===== config.mk =====
export PLATFORM = ihp-sg13g2
export DESIGN_NAME = vga_timing
export DESIGN_NICKNAME = d
export VERILOG_FILES = /design/src/rtl/vga_timing.sv
export SDC_FILE = /design/constraint.sdc
export NUM_CORES = 1
export LEC_CHECK = 0
export ABC_AREA = 1
export BUFFER_PORTS_ARGS = -buffer_cell sg13g2_buf_1
export CAP_MARGIN = 20
export CELL_PAD_IN_SITES_DETAIL_PLACEMENT = 0
export CELL_PAD_IN_SITES_GLOBAL_PLACEMENT = 1
export CORE_MARGIN = 22
export CORE_UTILIZATION = 46
export CTS_CLUSTER_SIZE = 7
export DETAILED_ROUTE_END_ITERATION = 6
export PLACE_DENSITY_LB_ADDON = 0.05
export SYNTH_ARGS = -nofsm -noshare
export SYNTH_HDL_FRONTEND = slang
export SYNTH_SLANG_ARGS = --single-unit

===== constraint.sdc =====
create_clock -name CLK -period 3.4 [get_ports CLK]
set_input_delay 0.34 -clock CLK [delete_from_list [all_inputs] [get_ports CLK]]
set_output_delay 0.34 -clock CLK [all_outputs]
set_load 0.02 [all_outputs]

===== src/rtl/vga_timing.sv =====
// VGA raster timing generator.
// A clock-enable divider turns the board clock into a pixel tick; horizontal and
// vertical counters advance on that tick. Sync and blanking flags are registered
// from the next-state counters, so they always match the (row, col) they sit beside.
module vga_timing #(
  parameter int unsigned CLK_DIV  = 2,
  parameter int unsigned H_ACTIVE = 640,
  parameter int unsigned H_FP     = 16,
  parameter int unsigned H_SYNC   = 96,
  parameter int unsigned H_BP     = 48,
  parameter int unsigned V_ACTIVE = 480,
  parameter int unsigned V_FP     = 10,
  parameter int unsigned V_SYNC   = 2,
  parameter int unsigned V_BP     = 33,
  parameter bit          SYNC_POL = 1'b0
) (
  input  logic       CLK,
  input  logic       RST,
  output logic       pix_tick,
  output logic [9:0] col,
  output logic [9:0] row,
  output logic       hsync,
  output logic       vsync,
  output logic       hnotactive,
  output logic       vnotactive,
  output logic       active,
  output logic       frame_start,
  output logic [7:0] frame_count
);

  localparam int unsigned HTotalI = H_ACTIVE + H_FP + H_SYNC + H_BP;
  localparam int unsigned VTotalI = V_ACTIVE + V_FP + V_SYNC + V_BP;
  localparam int unsigned DivW    = (CLK_DIV > 1) ? $clog2(CLK_DIV) : 1;

  // Boundaries kept 11 bits wide so an end-of-line value of 1024 still fits.
  localparam logic [10:0] HActEnd   = 11'(H_ACTIVE);
  localparam logic [10:0] HSyncBeg  = 11'(H_ACTIVE + H_FP);
  localparam logic [10:0] HSyncEnd  = 11'(H_ACTIVE + H_FP + H_SYNC);
  localparam logic [10:0] VActEnd   = 11'(V_ACTIVE);
  localparam logic [10:0] VSyncBeg  = 11'(V_ACTIVE + V_FP);
  localparam logic [10:0] VSyncEnd  = 11'(V_ACTIVE + V_FP + V_SYNC);
  localparam logic [9:0]  HMax      = 10'(HTotalI - 1);
  localparam logic [9:0]  VMax      = 10'(VTotalI - 1);
  localparam logic [DivW-1:0] DivMax = DivW'((CLK_DIV > 0) ? CLK_DIV - 1 : 0);

  if (CLK_DIV < 1) begin : g_bad_div
    $error("vga_timing: CLK_DIV must be >= 1");
  end
  if (HTotalI > 1024 || VTotalI > 1024) begin : g_bad_total
    $error("vga_timing: H_TOTAL and V_TOTAL must be <= 1024");
  end

  typedef enum logic [1:0] {PhActive, PhFront, PhSync, PhBack} phase_e;

  // Classify a counter value into its raster phase.
  function automatic phase_e phase_of(logic [9:0] cnt, logic [10:0] act_end,
                                      logic [10:0] sync_beg, logic [10:0] sync_end);
    logic [10:0] c;
    c = {1'b0, cnt};
    if (c < act_end)       return PhActive;
    else if (c < sync_beg) return PhFront;
    else if (c < sync_end) return PhSync;
    else                   return PhBack;
  endfunction

  logic [DivW-1:0] div_q, div_d;
  logic [9:0]      col_q, col_d;
  logic [9:0]      row_q, row_d;
  logic [7:0]      fc_q, fc_d;
  logic            fs_d;
  logic            tick;
  phase_e          h_ph_q, h_ph_d;
  phase_e          v_ph_q, v_ph_d;
  logic            pix_tick_q, hsync_q, vsync_q, hna_q, vna_q, active_q, fs_q;

  // Next-state: divider, raster counters, frame bookkeeping and phases.
  always_comb begin
    tick   = (div_q == DivMax);
    div_d  = tick ? '0 : div_q + 1'b1;
    col_d  = col_q;
    row_d  = row_q;
    fc_d   = fc_q;
    fs_d   = 1'b0;
    if (tick) begin
      if (col_q == HMax) begin
        col_d = '0;
        if (row_q == VMax) begin
          row_d = '0;
          fs_d  = 1'b1;
          fc_d  = fc_q + 8'd1;
        end else begin
          row_d = row_q + 10'd1;
        end
      end else begin
        col_d = col_q + 10'd1;
      end
    end
    h_ph_d = phase_of(col_d, HActEnd, HSyncBeg, HSyncEnd);
    v_ph_d = phase_of(row_d, VActEnd, VSyncBeg, VSyncEnd);
  end

  // State and registered outputs; flags come from the next phase so they line up
  // with the counters on the same edge. Between ticks everything re-registers itself.
  always_ff @(posedge CLK or negedge RST) begin
    if (!RST) begin
      div_q      <= '0;
      col_q      <= '0;
      row_q      <= '0;
      fc_q       <= '0;
      h_ph_q     <= PhActive;
      v_ph_q     <= PhActive;
      pix_tick_q <= 1'b0;
      hsync_q    <= ~SYNC_POL;
      vsync_q    <= ~SYNC_POL;
      hna_q      <= 1'b0;
      vna_q      <= 1'b0;
      active_q   <= 1'b1;
      fs_q       <= 1'b0;
    end else begin
      div_q      <= div_d;
      col_q      <= col_d;
      row_q      <= row_d;
      fc_q       <= fc_d;
      h_ph_q     <= h_ph_d;
      v_ph_q     <= v_ph_d;
      pix_tick_q <= tick;
      hsync_q    <= (h_ph_d == PhSync) ? SYNC_POL : ~SYNC_POL;
      vsync_q    <= (v_ph_d == PhSync) ? SYNC_POL : ~SYNC_POL;
      hna_q      <= (h_ph_d != PhActive);
      vna_q      <= (v_ph_d != PhActive);
      active_q   <= (h_ph_d == PhActive) && (v_ph_d == PhActive);
      fs_q       <= fs_d;
    end
  end

  assign pix_tick    = pix_tick_q;
  assign col         = col_q;
  assign row         = row_q;
  assign hsync       = hsync_q;
  assign vsync       = vsync_q;
  assign hnotactive  = hna_q;
  assign vnotactive  = vna_q;
  assign active      = active_q;
  assign frame_start = fs_q;
  assign frame_count = fc_q;

endmodule


==> results.tsv <==
stage	metric	value	unit
floorplanning	die height	127	um
floorplanning	Die Wd	127	um
worst_setup_path	CP required	3.50	ns
worst_setup_path	Critical Path Fanout Max	7	
logic_synthesis	Avg Cell Area, Syn	16.0	um2
sta	relative slew slack	91.2	%
sta	setup TNS	0	ns
layout	area of the multi-input gates	0.00121	mm2
global_routing	vias in the first global route	1395	
sta	RSZ-0062 raised after global routing	no	
sta	Fmax	0.731	GHz
power_and_ir_drop	power density over the cells	214	mW/mm2
cts	clock root cell	buf_4	
worst_setup_path	CP max-delay cell	dfrbpq_1	
cts	CTS Buffer Depth	2	
worst_setup_path	Crit Path Class	flip-flop to flip-flop	
worst_setup_path	worst path cell trace	nand3_1 > nor2_2 > nand2_2 > buf_1 > nand2b_2 > o21ai_1 > nor2_1 > nand2_1 > nor2_1 > nor2b_1	
power_and_ir_drop	Tot Pwr	769	uW
drt	DRC violations left	0	
worst_setup_path	max incr delay on CP	0.23	ns
placed_design	placed cell area	0.00345	mm2
worst_setup_path	crit path DAT	1.47	ns
worst_setup_path	Worst R2R Start	div_q$_DFF_PN0_	
global_routing	first-pass GRT wire length	8.44	mm
drt	overall routed net length	5.14	mm
logic_synthesis	count of cell types in the netlist	20	
drt	via count	1329	
placed_design	Placer Congestion	0.491	
hold_path	type of the tightest min-delay check	flip-flop to flip-flop	
sta	Tcrit/Tclk final	40.2	%
global_routing	gr ovfl total	0	
sta	final clock skew	0.00569	ns
cts	CTS tree	built	
drt	via/cell ratio	5.29	
power_and_ir_drop	Leak Pwr	0.191	uW
drt	Metal4 WL post-DR	26	um
sta	Slew Viols, Final	0	
sta	max-fanout violation count	0	
global_routing	Overall Global Routing Usage	4.77	%
worst_setup_path	crit path launch	div_q$_DFF_PN0_	
layout	commonest non-fill, non-tap cells in the layout	42 x buf_1, 36 x dfrbpq_1, 35 x inv_1	
logic_synthesis	cell count after synthesis	196	
worst_setup_path	Worst setup SP type	flip-flop	
cts	hold_buf cts	0	
cts	Worst-path clk slew	0.04	ns
hold_path	Worst Hold Path Cells	0	
layout	commonest non-fill, non-tap cell in the layout	buf_1	
global_routing	largest net degree at the start of global routing	9	
logic_synthesis	synthesized area	0.00314	mm2
worst_setup_path	FF-to-FF path depth	10	
sta	Worst Tran Pin Value	0.222	ns
sta	Period minus WS final	1.37	ns
cts	insertion delay to the later sink of the worst-skew pair	0.22	ns
layout	Fillers	391	
layout	ratio of cells with drive above 1 in the final layout	7.57	%
logic_synthesis	synthesized flop and latch total	36	
sta	final hold vios	0	
drt	WL Metal3	2.43	mm
cts	Max H-tree Level	3	
drt	drt initial violations	49	
layout	FF/Latch Area	0.00176	mm2
worst_setup_path	Crit path top cell by count	nor2_1	
cts	clk sinks	36	
run_status	status	completed	
cts	total CTS buffers	9	
layout	n_diodes	0	
power_and_ir_drop	peak supply drop	0.00159	V
worst_setup_path	R2R Setup Slk	2.03	ns
floorplanning	Die ar.	0.0160	mm2
logic_synthesis	post-synth top area cell	dfrbpq_1	
logic_synthesis	register area share after synthesis	56.2	%
floorplanning	Tap Cells	0	
layout	Area growth syn-to-layout	14.6	%
hold_path	worst hold start	div_q$_DFF_PN0_	
run	max_cap viols	0	
cts	PostCTS Resize Cnt	0	
placed_design	IO buf count	36	
sta	Setup Viol. Count Final	0	
logic_synthesis	yosys warns	1	
logic_synthesis	Area contributors post-synth	dfrbpq_1 56%, nand2_1 7.9%, nand3_1 6.4%	
drt	post-route ant nets	0	
layout	post-layout net count	251	
worst_setup_path	Reg-to-Reg End	vsync$_DFF_PN1_	
drt	drt wl/cell	20.5	um
floorplanning	Ports	37	
floorplanning	initial core utilization	48.2	%
cts	setup bufs post-CTS	0	
hold_path	end of the worst hold path	pix_tick$_DFF_PN0_	
sta	Hold Slack	0.265	ns
logic_synthesis	post-synth top area share	56.2	%
global_routing	antenna violations before repair	0	
worst_setup_path	crit path capture type	flip-flop	
placed_design	DP HPWL	4.18	mm
logic_synthesis	net count after synthesis	198	
sta	final worst setup slack	2.03	ns
layout	fin area	0.00360	mm2
floorplanning	# rows	21	
placed_design	worst slack, placed	2.03	ns
drt	DRT Pass-1 Iters	4	
floorplanning	Core ar.	0.00652	mm2
logic_synthesis	Synth Flop Type	dfrbpq_1	
drt	WL Metal2	2.69	mm
critical path, delay by kind of cell, from the launching register on:
kind	cells	cell delay, ns
AO/OA/AOI/OAI	1	0.07
buffers and inverters	1	0.14
flip-flops	1	0.23
AND/OR/NAND/NOR	8	0.79
Yosys cell counts (3+ instances only):
master,instances
dfrbpq_1,36
inv_1,31
nand2_1,34
nand2_2,3
nand2b_1,3
nand3_1,22
nand4_1,3
nor2_1,17
nor2_2,3
nor2b_1,7
nor2b_2,3
nor3_1,5
o21ai_1,5
xnor2_1,12
xor2_1,5
worst max-delay path by stage:
stage	endpoint
global placement	frame_count[4]$_DFFE_PN0P_
CTS	vsync$_DFF_PN1_
finish	vsync$_DFF_PN1_
global route	vsync$_DFF_PN1_
detailed placement	vsync$_DFF_PN1_
floorplan	vsync$_DFF_PN1_
flip-flops by register name, indices dropped and copies added, names as in the netlist:
name         cells
div_q            1
hnotactive       1
active           1
frame_start      1
pix_tick         1
vnotactive       1
row             10
frame_count      8
vsync            1
col             10
hsync            1
cell type report:
type | instances | share of cell area, %
inverters | 31 | 4.69
multi-input cells | 129 | 33.6
flip-flops and latches | 36 | 49.0
clock buffers | 9 | 3.63
repair buffers | 42 | 8.47
clock inverters | 4 | 0.605
stage by stage:
step                util [%]  std cells
global placement        52.9        238
CTS                     55.2        251
detailed placement      52.9        238
global route            55.2        251
floorplan                  -        196
finish                  55.2        251
per-layer routing:
metal	part of all wire [%]	track usage, %
Metal5	0	0
Metal2	52	11.8
Metal4	0.51	0
Metal3	47	7.74
logic make-up (layout without fill, tap and decap cells):
kind of cell,count (synthesis),in the layout,share of synthesized area [%]
AOI/OAI and AO/OA,8,8,2.43
DFF,36,36,56.2
xor gates and xnor gates,17,17,7.86
and+or+nand+nor,104,104,28.2
buffers and inverters,31,86,5.37
where the power goes:
group / switching, uW / internal, uW / total (uW)
sequential: 0 / 567 / 567
combinational: 5.38 / 1.04 / 6.44
clock: 95.0 / 100 / 196
Power figures use the tool's default switching activity.
